==> src/rtl/ex_count_mon_if.sv <==
// Monitor status bundle: looped-back square wave and clear in, period/lock/error status out.
// EX_MON_MINMAX_EN adds min_period/max_period to the modports.
interface ex_count_mon_if #(
    parameter int CNT_W = 24
);
    logic             sig_in;
    logic             clr_err;
    logic [CNT_W-1:0] period;
    logic             period_vld;
    logic             ok;
    logic             err;
    logic             timeout;
    logic [CNT_W-1:0] min_period;
    logic [CNT_W-1:0] max_period;

`ifdef EX_MON_MINMAX_EN
    modport master (
        output sig_in, clr_err,
        input  period, period_vld, ok, err, timeout, min_period, max_period
    );
    modport slave (
        input  sig_in, clr_err,
        output period, period_vld, ok, err, timeout, min_period, max_period
    );
`else
    modport master (
        output sig_in, clr_err,
        input  period, period_vld, ok, err, timeout
    );
    modport slave (
        input  sig_in, clr_err,
        output period, period_vld, ok, err, timeout
    );
`endif
endinterface

==> src/rtl/ex_count_mon.sv <==
// Period/lock checker for an asynchronous square wave, measured in safe_clk cycles.
// Define EX_MON_MINMAX_EN to also track min/max period since the last clr_err.
module ex_count_mon #(
    parameter int CNT_W      = 24,
    parameter int EXP_PERIOD = 1000000,
    parameter int TOL        = 16,
    parameter int LOCK_N     = 4,
    parameter int TIMEOUT    = 2000000
) (
    input logic            safe_clk,
    input logic            safe_reset_n,
    ex_count_mon_if.slave  mon
);
    localparam int GW = $clog2(LOCK_N + 1);
    localparam logic [CNT_W-1:0] TMO_LAST = CNT_W'(TIMEOUT - 1);
    localparam logic [CNT_W:0]   EXP_X    = (CNT_W+1)'(EXP_PERIOD);
    localparam logic [CNT_W:0]   TOL_X    = (CNT_W+1)'(TOL);
    localparam logic [GW-1:0]    LOCK_G   = GW'(LOCK_N);

    typedef enum logic [1:0] {IDLE, ARM, RUN, TMO} state_t;

    state_t           state, state_nxt;
    logic             sync_a, sync_b, hist;
    logic             rise;
    logic [CNT_W-1:0] cnt;
    logic [CNT_W-1:0] meas;
    logic [CNT_W:0]   meas_x;
    logic             in_rng;
    logic             publish, to_enter, err_set;
    logic [GW-1:0]    good_cnt, good_inc;

    logic [CNT_W-1:0] period_q;
    logic             vld_q, ok_q, err_q, to_q;

    // sync_a/sync_b resolve metastability; hist holds the previous settled level
    always_ff @(posedge safe_clk or negedge safe_reset_n) begin
        if (!safe_reset_n) begin
            sync_a <= 1'b0;
            sync_b <= 1'b0;
            hist   <= 1'b0;
        end else begin
            sync_a <= mon.sig_in;
            sync_b <= sync_a;
            hist   <= sync_b;
        end
    end

    assign rise = sync_b & ~hist;

    // Free-running distance counter, saturating so a dead input never aliases
    always_ff @(posedge safe_clk or negedge safe_reset_n) begin
        if (!safe_reset_n)
            cnt <= '0;
        else if (rise)
            cnt <= '0;
        else if (cnt != '1)
            cnt <= cnt + CNT_W'(1);
    end

    assign meas   = cnt + CNT_W'(1);
    assign meas_x = {1'b0, meas};
    // Lower bound written as meas+TOL >= EXP so a TOL larger than EXP cannot underflow
    assign in_rng = ((meas_x + TOL_X) >= EXP_X) && (meas_x <= (EXP_X + TOL_X));

    always_ff @(posedge safe_clk or negedge safe_reset_n) begin
        if (!safe_reset_n)
            state <= IDLE;
        else
            state <= state_nxt;
    end

    always_comb begin
        state_nxt = state;
        publish   = 1'b0;
        to_enter  = 1'b0;
        case (state)
            IDLE: if (rise) state_nxt = ARM;
            ARM, RUN: begin
                if (rise) begin
                    state_nxt = RUN;
                    publish   = 1'b1;
                end else if (cnt == TMO_LAST) begin
                    state_nxt = TMO;
                    to_enter  = 1'b1;
                end
            end
            TMO: if (rise) state_nxt = ARM;
            default: state_nxt = IDLE;
        endcase
    end

    assign good_inc = (good_cnt == LOCK_G) ? good_cnt : good_cnt + GW'(1);
    assign err_set  = to_enter | (publish & ~in_rng);

    always_ff @(posedge safe_clk or negedge safe_reset_n) begin
        if (!safe_reset_n) begin
            period_q <= '0;
            vld_q    <= 1'b0;
        end else begin
            vld_q <= publish;
            if (publish)
                period_q <= meas;
        end
    end

    always_ff @(posedge safe_clk or negedge safe_reset_n) begin
        if (!safe_reset_n) begin
            good_cnt <= '0;
            ok_q     <= 1'b0;
        end else if (to_enter) begin
            good_cnt <= '0;
            ok_q     <= 1'b0;
        end else if (publish) begin
            if (in_rng) begin
                good_cnt <= good_inc;
                ok_q     <= (good_inc == LOCK_G);
            end else begin
                good_cnt <= '0;
                ok_q     <= 1'b0;
            end
        end
    end

    always_ff @(posedge safe_clk or negedge safe_reset_n) begin
        if (!safe_reset_n)
            to_q <= 1'b0;
        else if (to_enter)
            to_q <= 1'b1;
        else if (state == TMO && rise)
            to_q <= 1'b0;
    end

    // A new error in the same cycle as clr_err must not be lost
    always_ff @(posedge safe_clk or negedge safe_reset_n) begin
        if (!safe_reset_n)
            err_q <= 1'b0;
        else if (err_set)
            err_q <= 1'b1;
        else if (mon.clr_err)
            err_q <= 1'b0;
    end

    assign mon.period     = period_q;
    assign mon.period_vld = vld_q;
    assign mon.ok         = ok_q;
    assign mon.err        = err_q;
    assign mon.timeout    = to_q;

`ifdef EX_MON_MINMAX_EN
    logic [CNT_W-1:0] min_q, max_q;

    always_ff @(posedge safe_clk or negedge safe_reset_n) begin
        if (!safe_reset_n) begin
            min_q <= '1;
            max_q <= '0;
        end else if (mon.clr_err) begin
            min_q <= publish ? meas : '1;
            max_q <= publish ? meas : '0;
        end else if (publish) begin
            if (meas < min_q) min_q <= meas;
            if (meas > max_q) max_q <= meas;
        end
    end

    assign mon.min_period = min_q;
    assign mon.max_period = max_q;
`endif

    // Rising edges are at least two cycles apart, so strobes never abut
    a_vld_single: assert property (@(posedge safe_clk) disable iff (!safe_reset_n)
        mon.period_vld |=> !mon.period_vld);
    a_to_not_ok: assert property (@(posedge safe_clk) disable iff (!safe_reset_n)
        mon.timeout |-> !mon.ok);
    a_err_sticky: assert property (@(posedge safe_clk) disable iff (!safe_reset_n)
        $fell(mon.err) |-> $past(mon.clr_err));

endmodule

==> src/flat_wrapper.sv <==
// flat-port wrapper written by rule: the top's interface ports become plain ports
module ex_count_mon_flat 
#(
    parameter int CNT_W      = 24,
    parameter int EXP_PERIOD = 1000000,
    parameter int TOL        = 16,
    parameter int LOCK_N     = 4,
    parameter int TIMEOUT    = 2000000
)
  (safe_clk, safe_reset_n, mon_sig_in, mon_clr_err, mon_period, mon_period_vld, mon_ok, mon_err, mon_timeout);
  ex_count_mon_if #(.CNT_W(CNT_W)) mon_i ();
  input logic safe_clk;
  input logic safe_reset_n;
  input wire logic [$bits(mon_i.sig_in)-1:0] mon_sig_in;
  input wire logic [$bits(mon_i.clr_err)-1:0] mon_clr_err;
  output wire logic [$bits(mon_i.period)-1:0] mon_period;
  output wire logic [$bits(mon_i.period_vld)-1:0] mon_period_vld;
  output wire logic [$bits(mon_i.ok)-1:0] mon_ok;
  output wire logic [$bits(mon_i.err)-1:0] mon_err;
  output wire logic [$bits(mon_i.timeout)-1:0] mon_timeout;
  assign mon_i.sig_in = mon_sig_in;
  assign mon_i.clr_err = mon_clr_err;
  assign mon_period = mon_i.period;
  assign mon_period_vld = mon_i.period_vld;
  assign mon_ok = mon_i.ok;
  assign mon_err = mon_i.err;
  assign mon_timeout = mon_i.timeout;
  ex_count_mon #(.CNT_W(CNT_W), .EXP_PERIOD(EXP_PERIOD), .TOL(TOL), .LOCK_N(LOCK_N), .TIMEOUT(TIMEOUT)) u_core (.safe_clk(safe_clk), .safe_reset_n(safe_reset_n), .mon(mon_i));
endmodule
==> config.mk <==
export PLATFORM = ihp-sg13g2
export DESIGN_NAME = ex_count_mon_flat
export DESIGN_NICKNAME = d
export VERILOG_FILES = /design/src/rtl/ex_count_mon_if.sv /design/src/rtl/ex_count_mon.sv /design/src/flat_wrapper.sv
export SDC_FILE = /design/constraint.sdc
export NUM_CORES = 1
export LEC_CHECK = 0
export BUFFER_PORTS_ARGS = -buffer_cell sg13g2_buf_4
export CAP_MARGIN = 20
export CELL_PAD_IN_SITES_DETAIL_PLACEMENT = 1
export CELL_PAD_IN_SITES_GLOBAL_PLACEMENT = 2
export CORE_UTILIZATION = 35
export CTS_CLUSTER_DIAMETER = 100
export CTS_CLUSTER_SIZE = 7
export DETAILED_ROUTE_END_ITERATION = 10
export PLACE_DENSITY = 0.79
export SLEW_MARGIN = 20
export SYNTH_ARGS = -nofsm -noshare
export SYNTH_HDL_FRONTEND = slang
export SYNTH_SLANG_ARGS = --single-unit
==> constraint.sdc <==
create_clock -name safe_clk -period 4 [get_ports safe_clk]
set_input_delay 0.8 -clock safe_clk [delete_from_list [all_inputs] [get_ports safe_clk]]
set_output_delay 0.8 -clock safe_clk [all_outputs]
set_load 0.02 [all_outputs]
==> results.md, run 1 <==
- Cell area power density: 318 nW/um2
- Routed Metal3 length: 4.05 mm
- Register Area: 2940 um2
- Tcrit/Tclk final: 0.539
- Post-Synthesis Cells: 301
- Required time worst endpoint: 4220 ps
- Clk root buf: buf_4
- Worst setup SP type: flip-flop
- Tmin final: 2160 ps
- Commonest cells after routing, fill and taps aside: dfrbpq_1, a21oi_1, nor2_1, buf_4, buf_1
- Cells along the critical path: nand4_1, or4_1, nor4_2, nand4_1, a221oi_1, nand2_2, a21o_1
- Drt initial violations: 140
- Seq/Total Area, Yosys: 0.565
- Setup TNS: 0 ps
- Layout cell share with drive strength beyond 1: 0.139
- CTS tree: done
- Top-area cell type share of the netlist area: 0.565
- Gr usage total: 0.0572
- Grt total ovfl: 0
- Worst skew pair latency: 330 ps
- Final setup skew: 3.60 ps
- Max-fanout violation count: 1
- Multi-input logic area: 2070 um2
- WS Path Type: reg -> reg
- FMAX: 464 MHz
- Crit-path max FO: 6
- Number of max-cap violations: 0
- Commonest non-fill, non-tap cell in the layout: dfrbpq_1
- Final core utilization: 0.429
- Die width: 157 um
- Via density: 6.18
- Pin count of the biggest net entering global routing: 17
- Hold_buf cts: 0
- First-pass GRT wire length: 15.6 mm
- # setup viols final: 0
- Number of global-route vias before repair: 2538
- Worst hold path class: reg -> reg
- CP dominant cell by count: nand4_1
- Synth Cell Area: 5200 um2
- Floorplan row count: 31
- IO buf count: 31
- DRC Markers: 0
- Leading area contributor after synthesis: dfrbpq_1
- I/O Pins: 32
- Ant diodes: 0
- RSZ-0062 raised after global routing: false
- CP max-delay cell: a221oi_1
- DP Area: 5690 um2
- CTS sink count: 60
- Drt total wl: 9.35 mm
- WL per Instance: 26.1 um
- P_leak: 511 nW
- Area growth syn-to-layout: 17.4%
- Synthesized net count: 305
- Nets: 361
- Drt pass-1 iters: 4
- Tapcell Cnt: 0
- Warnings, synthesis: 1
- Worst-path clk slew: 30 ps
- Outcome: complete, but fails checks
- Initial Utilization: 0.365
- Distinct cells, synth: 28
- Core area: 14200 um2
- CTS buffer count: 17
- Fillers: 966
- CTS Buffer Depth: 2
- Slew Viols, Final: 0
- Failing checks: fanout limit
- Relative slew margins: 0.827
- Full die area: 24600 um2
- Die Span Y: 157 um
- Final hold violations: 0
- Final Wtd Congestion: 0.461
- H-tree depth: 4
- Yosys reg bits: 60
- Critical Path AT: 2380 ps
- CTS resizes: 0
- Design Area, Final: 6110 um2
- Top post-synthesis cells by area: dfrbpq_1, a21oi_1, nor2_1, xnor2_1, nand2_1
- Setup bufs post-CTS: 0
- Metal2 Wirelength: 5.21 mm
- Worst vdd ir: 0.00492 V
- Hpwl dp: 7.11 mm
- Detailed-route via count: 2220
- Kind of end point of the critical path: flip-flop
- Worst Tran Pin Value: 434 ps
- Initial antenna violation count: 0
- CP peak stage delay: 380 ps
- Metal4 Routed Length: 94 um
- Cell family with most CP delay: simple AND/OR/NAND/NOR gates
- Routed Antenna Nets: 0
- Avg Inst Size Synth: 17.3 um2
- Critical path buffers and inverters: 0
layer usage:
layer,up-vias,global-route usage,share of wire
Metal3,19,0.0913,0.43
Metal5,-,0,0
Metal1,1195,-,-
Metal4,0,0,0.010
Metal2,1006,0.143,0.56
cell usage after synthesis:
library cell and count:
a21o_1 5, a21oi_1 51, a221oi_1 2, a22oi_1 2, and2_1 4, and3_1 3, and4_1 2, buf_1 14
buf_2 1, dfrbpq_1 60, inv_1 14, mux2_1 1, nand2_1 20, nand2_2 1, nand2b_1 4, nand3_1 7
nand3b_1 1, nand4_1 11, nor2_1 37, nor2b_1 9, nor3_1 9, nor4_1 3, nor4_2 1, o21ai_1 10
or2_1 2, or4_1 1, xnor2_1 18, xor2_1 8
report_power, final:
| part | switching, mW | internal (mW) | total (mW) |
|---|---|---|---|
| clock | 0.173 | 0.304 | 0.477 |
| combinational | 0.199 | 0.188 | 0.387 |
| sequential | 0.0567 | 1.02 | 1.08 |
| total | 0.429 | 1.51 | 1.94 |
worst register-to-register path: cells and delay by family (launching register included):
| kind | cells | stage delay [ps] |
|---|---|---|
| and+or+nand+nor | 5 | 1290 |
| AOI/OAI and AO/OA | 2 | 510 |
| DFF | 1 | 240 |
path summary, 6_finish.rpt:
kind	startpoint	to	slack, ps	depth (start not counted)
min reg2reg	u_core.sync_a$_DFF_PN0_	u_core.sync_b$_DFF_PN0_	200	0
min in group asynchronous	safe_reset_n	u_core.mon.period[22]$_DFFE_PN0P_	680	1
max	u_core.cnt[6]$_DFFE_PN0P_	u_core.mon.err$_DFFE_PN0P_	1840	7
max in group asynchronous	safe_reset_n	u_core.cnt[7]$_DFFE_PN0P_	2600	4
min	u_core.sync_a$_DFF_PN0_	u_core.sync_b$_DFF_PN0_	200	0
max reg2reg	u_core.cnt[6]$_DFFE_PN0P_	u_core.mon.err$_DFFE_PN0P_	1840	7
final cells by class:
class / instances / share of cell area
inverter: 14 / 0.0125
clock inverter: 4 / 0.00357
clock buffer: 17 / 0.0642
multi-input combinational: 212 / 0.340
timing repair buffer: 52 / 0.0987
sequential: 60 / 0.481
flip-flops by register name, indices dropped and copies added, names as in the netlist:
signal,count
u_core.cnt,24
u_core.good_cnt,3
u_core.hist,1
u_core.mon.err,1
u_core.mon.ok,1
u_core.mon.period,24
u_core.mon.period_vld,1
u_core.mon.timeout,1
u_core.state,2
u_core.sync_a,1
u_core.sync_b,1
through the flow:
stage | power [mW] | std cells | setup slack, ps | hold slack [ps]
3_5_place_dp | 1.49 | 338 | 1860 | 189
6_report | 1.94 | 359 | 1840 | 197
5_1_grt | 2.04 | 359 | 1630 | 207
3_3_place_gp | 1.48 | 338 | 1950 | 187
2_1_floorplan | 1.28 | 301 | 2260 | 184
4_1_cts | 1.97 | 359 | 1830 | 198
logic make-up after synthesis:
kind of cell,after synthesis,synth area share
AO/OA/AOI/OAI,70,0.128
XOR/XNOR,26,0.0726
buffers and inverters,29,0.0359
flip-flops,60,0.565
multiplexers,1,0.00349
AND/OR/NAND/NOR,115,0.194
Power figures use the tool's default switching activity.
==> run 2: changes to the inputs <==
--- a/config.mk
+++ b/config.mk
@@ -5,6 +5,7 @@
 export SDC_FILE = /design/constraint.sdc
 export NUM_CORES = 1
 export LEC_CHECK = 0
+export ABC_AREA = 1
 export BUFFER_PORTS_ARGS = -buffer_cell sg13g2_buf_4
 export CAP_MARGIN = 20
 export CELL_PAD_IN_SITES_DETAIL_PLACEMENT = 1
@@ -13,7 +14,7 @@
 export CTS_CLUSTER_DIAMETER = 100
 export CTS_CLUSTER_SIZE = 7
 export DETAILED_ROUTE_END_ITERATION = 10
-export PLACE_DENSITY = 0.79
+export PLACE_DENSITY = 0.84
 export SLEW_MARGIN = 20
 export SYNTH_ARGS = -nofsm -noshare
 export SYNTH_HDL_FRONTEND = slang
==> constraint.sdc (replaced) <==
create_clock -name safe_clk -period 1.9 [get_ports safe_clk]
set_input_delay 0.38 -clock safe_clk [delete_from_list [all_inputs] [get_ports safe_clk]]
set_output_delay 0.38 -clock safe_clk [all_outputs]
set_load 0.02 [all_outputs]
==> run 2 against run 1 <==
Net effect:
- the flow finishes with violations (fanout limit, setup timing)
- sequential share of layout area decreased by 7.2 points
- die area increased by 2.3%
- non-clock buffer count increased by 88
- synthesized cell count rose by 13%
- clock-buffer cell count grew 10
- critical endpoint is now u_core.good_cnt[1]$_DFFE_PN0P_
==> results.md, run 2 <==
- Outcome: complete, but fails checks (unchanged)
- Failing checks: fanout limit, setup timing (was fanout limit)
- Number of max-cap violations: 0 (unchanged)
- Worst vdd ir: 0.00787 V (was 0.00492 V)
- Drt initial violations: 127 (was 140)
- Avg Inst Size Synth: 15.7 um2 (was 17.3 um2)
- Grt total ovfl: 0 (unchanged)
- Yosys reg bits: 60 (unchanged)
- Worst Tran Pin Value: 299 ps (was 434 ps)
- RSZ-0062 raised after global routing: true (was false)
- Relative slew margins: 0.881 (was 0.827)
- Hold Path Cell Cnt: 1 (was 0)
- Initial antenna violation count: 0 (unchanged)
- Gr usage total: 0.0665 (was 0.0572)
- Drt pass-1 iters: 7 (was 4)
- Pin count of the biggest net entering global routing: 17 (unchanged)
- Synthesized net count: 345 (was 305)
- Critical path buffers and inverters: 2 (was 0)
- Crit-path max FO: 5 (was 6)
- Crit. Startpoint: u_core.cnt[1]$_DFFE_PN0P_ (was u_core.cnt[6]$_DFFE_PN0P_)
- Leading area contributor after synthesis: dfrbpq_1 (unchanged)
- Synth Cell Area: 5350 um2 (was 5200 um2)
- Routed Antenna Nets: 0 (unchanged)
- Commonest cells after routing, fill and taps aside: buf_1, dfrbpq_1, nand2_1, inv_1, nor2_1 (was dfrbpq_1, a21oi_1, nor2_1, buf_4, buf_1)
- Worst Hold Margin: 136 ps (was 197 ps)
- Worst setup SP type: flip-flop (unchanged)
- Commonest non-fill, non-tap cell in the layout: buf_1 (was dfrbpq_1)
- Hpwl dp: 8.37 mm (was 7.11 mm)
- Layout cell share with drive strength beyond 1: 0.213 (was 0.139)
- Tapcell Cnt: 0 (unchanged)
- Final hold violations: 0 (unchanged)
- DRC Markers: 0 (unchanged)
- H-tree depth: 4 (unchanged)
- Top post-synthesis cells by area: dfrbpq_1, nand2_1, nor2_1, a21oi_1, o21ai_1 (was dfrbpq_1, a21oi_1, nor2_1, xnor2_1, nand2_1)
- Final core utilization: 0.482 (was 0.429)
- CTS Buffer Depth: 2 (unchanged)
- Ant diodes: 0 (unchanged)
- IO buf count: 31 (unchanged)
- I/O Pins: 32 (unchanged)
- Max-fanout violation count: 1 (unchanged)
- Floorplan row count: 32 (was 31)
- Required time worst endpoint: 2110 ps (was 4220 ps)
- Design Area, Final: 7190 um2 (was 6110 um2)
- Hold_buf cts: 0 (unchanged)
- CTS sink count: 60 (unchanged)
- Final Wtd Congestion: 0.472 (was 0.461)
- FMAX: 477 MHz (was 464 MHz)
- Seq/Total Area, Yosys: 0.549 (was 0.565)
- Kind of end point of the critical path: flip-flop (unchanged)
- # setup viols final: 30 (was 0)
- Final setup skew: 6.45 ps (was 3.60 ps)
- Worst-path clk slew: 30 ps (about the same)
- Full die area: 25200 um2 (was 24600 um2)
- Detailed-route via count: 2749 (was 2220)
- Slew Viols, Final: 0 (unchanged)
- Area growth syn-to-layout: 34.4% (was 17.4%)
- WS Path Type: reg -> reg (unchanged)
- Core area: 14900 um2 (was 14200 um2)
- Clk root buf: buf_4 (unchanged)
- Most frequent cell after synthesis: nand2_1 (was dfrbpq_1)
- Fillers: 1050 (was 966)
- Cells along the critical path: nand3_1, nor3_2, nand4_1, nor3_2, nand4_1, nor3_2, nand4_1, buf_1, xor2_1, nand3_1, a21oi_2, nand2_2, buf_1, a21oi_2 (was nand4_1, or4_1, nor4_2, nand4_1, a221oi_1, nand2_2, a21o_1)
- Number of global-route vias before repair: 2980 (was 2538)
- Post-Synthesis Cells: 341 (was 301)
- Worst skew pair latency: 330 ps (about the same)
- Setup WS post-layout: -196 ps (was 1840 ps)
- Critical Path AT: 2310 ps (was 2380 ps)
- Cell area power density: 588 nW/um2 (was 318 nW/um2)
- Warnings, synthesis: 1 (unchanged)
- Cell family with most CP delay: simple AND/OR/NAND/NOR gates (unchanged)
- CTS buffer count: 17 (unchanged)
- Tcrit/Tclk final: 1.10 (was 0.539)
- Most used DFF post-synth: dfrbpq_1 (unchanged)
- Hold wc startpoint: mon_sig_in (was u_core.sync_a$_DFF_PN0_)
- Top-area cell type share of the netlist area: 0.549 (was 0.565)
- Via density: 5.48 (was 6.18)
- Die width: 159 um (was 157 um)
- Tmin final: 2100 ps (was 2160 ps)
- Distinct cells, synth: 22 (was 28)
- CP max-delay cell: dfrbpq_2 (was a221oi_1)
- Drt total wl: 11.5 mm (was 9.35 mm)
- Initial Utilization: 0.359 (was 0.365)
- Die Span Y: 159 um (was 157 um)
- Worst hold path class: in -> reg (was reg -> reg)
- WP depth: 14 (was 7)
- CTS tree: done (unchanged)
- WL per Instance: 22.9 um (was 26.1 um)
- First-pass GRT wire length: 19.2 mm (was 15.6 mm)
- CP peak stage delay: 200 ps (was 380 ps)
- Post-synth top cells: nand2_1, dfrbpq_1, nor2_1 (was dfrbpq_1, a21oi_1, nor2_1)
- Worst r2r src: u_core.cnt[1]$_DFFE_PN0P_ (was u_core.cnt[6]$_DFFE_PN0P_)
- P_leak: 476 nW (was 511 nW)
- R2r worst-path depth: 14 (was 7)
- DP Area: 6390 um2 (was 5690 um2)
- Nets: 494 (was 361)
[run 2: path summary, 6_finish.rpt]
check,end,slack [ps]
worst max register to register,u_core.good_cnt[1]$_DFFE_PN0P_,-200
worst min-delay path,u_core.sync_a$_DFF_PN0_,140
max in group asynchronous,u_core.mon.period[21]$_DFFE_PN0P_,1170
min in group asynchronous,u_core.hist$_DFF_PN0_,260
worst max-delay path,u_core.good_cnt[1]$_DFFE_PN0P_,-200
worst min register to register,u_core.sync_b$_DFF_PN0_,200
[run 2: what timing repair did]
item | CTS | global route
setup buffers | 38 | 8
gates cloned | 0 | 0
setup endpoints to repair | 29 | 38
resized for setup | 10 | 23
pin swaps | 7 | 21
[run 2: report_power, final]
| group | internal (mW) | switching [mW] |
|---|---|---|
| registers | 2.15 | 0.114 |
| clock network | 0.699 | 0.387 |
| logic | 0.419 | 0.464 |
| total | 3.27 | 0.965 |
[run 2: cell families after synthesis]
kind of cell              after synthesis  synth area share
muxes                                   3            0.0102
and+or+nand+nor                       159             0.249
buffers and inverters                  46            0.0502
xor gates and xnor gates               16            0.0434
AOI/OAI and AO/OA                      57            0.0983
DFF                                    60             0.549
[run 2: worst register-to-register path, delay by kind of cell, from the launching register on]
| family | cells | stage delay (ps) |
|---|---|---|
| simple gates | 9 | 1310 |
| xor+xnor | 1 | 120 |
| buf+inv | 2 | 210 |
| flops | 1 | 200 |
| compound gates | 2 | 150 |
[run 2: per-layer routing]
metal / track usage / vias up / routed length (um)
Metal3: 0.0976 / 23 / 4680
Metal4: 0.00160 / 2 / 83
Metal1: - / 1476 / -
Metal2: 0.176 / 1248 / 6730
Metal5: 0 / - / 6
[run 2: through the flow]
stage | TNS (ps) | worst slack (ps) | cells | power [mW]
2_1_floorplan | -86.1 | -26.8 | 341 | 2.66
3_3_place_gp | -625 | -67.6 | 444 | 3.10
3_5_place_dp | -2780 | -239 | 444 | 3.13
4_1_cts | -3400 | -237 | 510 | 4.26
5_1_grt | -8790 | -390 | 502 | 4.44
6_report | -2830 | -196 | 502 | 4.23
[run 2: layout make-up]
class                      count  area [um2]  share of cell area
timing repair buffer         140        1320               0.184
clock inverter                 4        21.8             0.00303
clock buffer                  27         464              0.0646
inverter                      36         201              0.0280
sequential                    60        2950               0.410
multi-input combinational    235        2240               0.311
==> run 3: changes to the inputs <==
--- a/config.mk
+++ b/config.mk
@@ -10,6 +10,7 @@
 export CAP_MARGIN = 20
 export CELL_PAD_IN_SITES_DETAIL_PLACEMENT = 1
 export CELL_PAD_IN_SITES_GLOBAL_PLACEMENT = 2
+export CORE_ASPECT_RATIO = 0.8
 export CORE_UTILIZATION = 35
 export CTS_CLUSTER_DIAMETER = 100
 export CTS_CLUSTER_SIZE = 7
==> run 3 against run 2 <==
Net effect:
- the flow still finishes with violations (fanout limit, setup timing)
- flip-flop and latch count stayed put
- setup slack worse by 61 ps
- critical path depth up 1
- via count is 2.2% lower
- clock power about the same
- combinational power decreased by 1%
- critical endpoint is now u_core.good_cnt[2]$_DFFE_PN0P_
- design area decreased by 0.10%
- critical path type unchanged
- final cell count is 1.2% lower
- die area rose by 0.21%
- total power is 0.13% lower
==> results.md, run 3 (same netlist as run 2, synthesis figures left out) <==
- Fillers: 1019 (was 1050)
- Commonest cells after routing, fill and taps aside: buf_1, dfrbpq_1, nand2_1, inv_1, nor2_1 (unchanged)
- Switching share of power: 0.227 (was 0.228)
- Worst hold path class: in -> reg (unchanged)
- Core area: 14600 um2 (was 14900 um2)
- Outcome: complete, but fails checks (unchanged)
- Hold Path Cell Cnt: 1 (unchanged)
- Detailed-route via count: 2688 (was 2749)
- Final hold violations: 0 (unchanged)
- Die width: 173 um (was 159 um)
- Layout cell share with drive strength beyond 1: 0.220 (was 0.213)
- Logic pwr share: 0.206 (was 0.209)
- Multi-input logic area: 2230 um2 (was 2240 um2)
- Hold_buf cts: 0 (unchanged)
- WL per Instance: 22.5 um (was 22.9 um)
- Drt initial violations: 99 (was 127)
- Setup TNS: -4400 ps (was -2830 ps)
- Pint: 3.27 mW (about the same)
- NetSw: 0.957 mW (was 0.965 mW)
- Floorplan row count: 28 (was 32)
- Grt total ovfl: 0 (unchanged)
- Tmin final: 2160 ps (was 2100 ps)
- Final setup skew: 5.11 ps (was 6.45 ps)
- P_leak: 458 nW (was 476 nW)
- Worst-path clk slew: 30 ps (about the same)
- CTS Buffer Depth: 2 (unchanged)
- RSZ-0062 raised after global routing: true (unchanged)
- Via density: 5.42 (was 5.48)
- Relative slew margins: 0.903 (was 0.881)
- CTS buffer count: 17 (unchanged)
- Tapcell Cnt: 0 (unchanged)
- Hold wc startpoint: mon_sig_in (unchanged)
- First-pass GRT wire length: 18.1 mm (was 19.2 mm)
- Critical Path AT: 2360 ps (was 2310 ps)
- Final core utilization: 0.493 (was 0.482)
- Tcrit/Tclk final: 1.14 (was 1.10)
- Worst setup SP type: flip-flop (unchanged)
- Worst r2r src: u_core.cnt[1]$_DFFE_PN0P_ (unchanged)
- IO buf count: 31 (unchanged)
- Worst vdd ir: 0.0122 V (was 0.00787 V)
- Clk root buf: buf_4 (unchanged)
- Initial antenna violation count: 0 (unchanged)
- H-tree depth: 4 (unchanged)
- End of the worst hold path: u_core.sync_a$_DFF_PN0_ (unchanged)
- CTS tree: done (unchanged)
- I/O Pins: 32 (unchanged)
- Final Wtd Congestion: 0.461 (was 0.472)
- CTS sink count: 60 (unchanged)
- R2r setup slk: -260 ps (was -200 ps)
- RR Endpoint: u_core.good_cnt[2]$_DFFE_PN0P_ (was u_core.good_cnt[1]$_DFFE_PN0P_)
- Slew Viols, Final: 0 (unchanged)
- WS Path Type: reg -> reg (unchanged)
- Max-fanout violation count: 1 (unchanged)
- Area growth syn-to-layout: 34.2% (was 34.4%)
- Failing checks: fanout limit, setup timing (unchanged)
- Nets: 487 (was 494)
- Pin count of the biggest net entering global routing: 17 (unchanged)
- Crit-path max FO: 5 (unchanged)
- Gr usage total: 0.0629 (was 0.0665)
- Worst Tran Pin Value: 242 ps (was 299 ps)
- Clock share of power: 0.261 (was 0.257)
- Number of global-route vias before repair: 2920 (was 2980)
- DRC Markers: 0 (unchanged)
- Register Area: 2940 um2 (was 2950 um2)
- Flop pwr share: 0.533 (was 0.535)
- Full die area: 25200 um2 (about the same)
- Worst skew pair latency: 330 ps (about the same)
- # setup viols final: 31 (was 30)
- Commonest non-fill, non-tap cell in the layout: buf_1 (unchanged)
- Number of max-cap violations: 0 (unchanged)
- Drt pass-1 iters: 4 (was 7)
- Ant diodes: 0 (unchanged)
- Hpwl dp: 8.54 mm (was 8.37 mm)
- FMAX: 464 MHz (was 477 MHz)
- Required time worst endpoint: 2100 ps (was 2110 ps)
- Drt total wl: 11.2 mm (was 11.5 mm)
- R2r worst-path depth: 15 (was 14)
- Kind of end point of the critical path: flip-flop (unchanged)
- Cell area power density: 588 nW/um2 (about the same)
- Setup WS post-layout: -257 ps (was -196 ps)
- Initial Utilization: 0.367 (was 0.359)
- Routed Antenna Nets: 0 (unchanged)
- Die Span Y: 146 um (was 159 um)
-- run 3: power groups by stage --
stage | logic, mW | clock network (mW) | registers (mW)
3_5_place_dp | 0.861 | 0 | 2.27
2_1_floorplan | 0.261 | 0 | 2.40
4_1_cts | 0.887 | 1.13 | 2.26
3_3_place_gp | 0.842 | 0 | 2.26
6_report | 0.872 | 1.10 | 2.25
5_1_grt | 0.974 | 1.20 | 2.28
-- run 3: through the flow --
step	worst slack [ps]	std cells	hold WS (ps)	power (mW)	cell area, um2
after global routing	-422	496	87.6	4.45	7190
after global placement	-154	449	186	3.11	6410
after floorplan	-26.8	341	184	2.66	5370
after CTS	-194	498	125	4.27	7120
after detailed placement	-282	449	186	3.13	6410
final	-257	496	136	4.23	7190
-- run 3: final cells by class --
type / count / area share
multi-input cells: 235 / 0.310
inverters: 36 / 0.0278
repair buffers: 133 / 0.183
clock buffers: 28 / 0.0657
flip-flops and latches: 60 / 0.410
clock inverters: 4 / 0.00303
-- run 3: how the worst max path moves through the flow --
stage	from	endpoint	slack, ps	depth (start not counted)
4_1_cts	u_core.cnt[1]$_DFFE_PN0P_	u_core.good_cnt[2]$_DFFE_PN0P_	-190	16
2_1_floorplan	u_core.cnt[0]$_DFFE_PN0P_	u_core.good_cnt[0]$_DFFE_PN0P_	-30	16
6_report	u_core.cnt[1]$_DFFE_PN0P_	u_core.good_cnt[2]$_DFFE_PN0P_	-260	15
5_1_grt	u_core.cnt[0]$_DFFE_PN0P_	u_core.good_cnt[2]$_DFFE_PN0P_	-420	15
3_3_place_gp	u_core.cnt[0]$_DFFE_PN0P_	u_core.good_cnt[0]$_DFFE_PN0P_	-150	13
3_5_place_dp	u_core.cnt[2]$_DFFE_PN0P_	u_core.good_cnt[2]$_DFFE_PN0P_	-280	14
-- run 3: metal layers --
metal / vias up / GRT usage / part of all wire / wire length [um]
Metal5: - / 0 / 0 / 0
Metal4: 0 / 0.00144 / 0.015 / 163
Metal3: 30 / 0.103 / 0.44 / 4920
Metal2: 1186 / 0.153 / 0.54 / 6070
Metal1: 1472 / - / - / -
-- run 3: critical path, stage by stage, from the launching register on --
cell and delay [ps]:
dfrbpq_2 200, nand3_1 120, nor3_2 130, nand4_1 120
buf_2 120, nor3_2 80, nand4_1 100, buf_2 110
nor3_2 130, nand4_1 180, nor2_2 130, xnor2_1 150
nand3_1 110, a21oi_2 110, nand2_2 100, o21ai_1 100
-- run 3: what timing repair did --
action,4_1_cts,5_1_grt
setup endpoints to repair,32,38
gates resized for setup,19,23
endpoints found under the hold margin,0,0
pin swaps,4,7
setup buffers,20,5
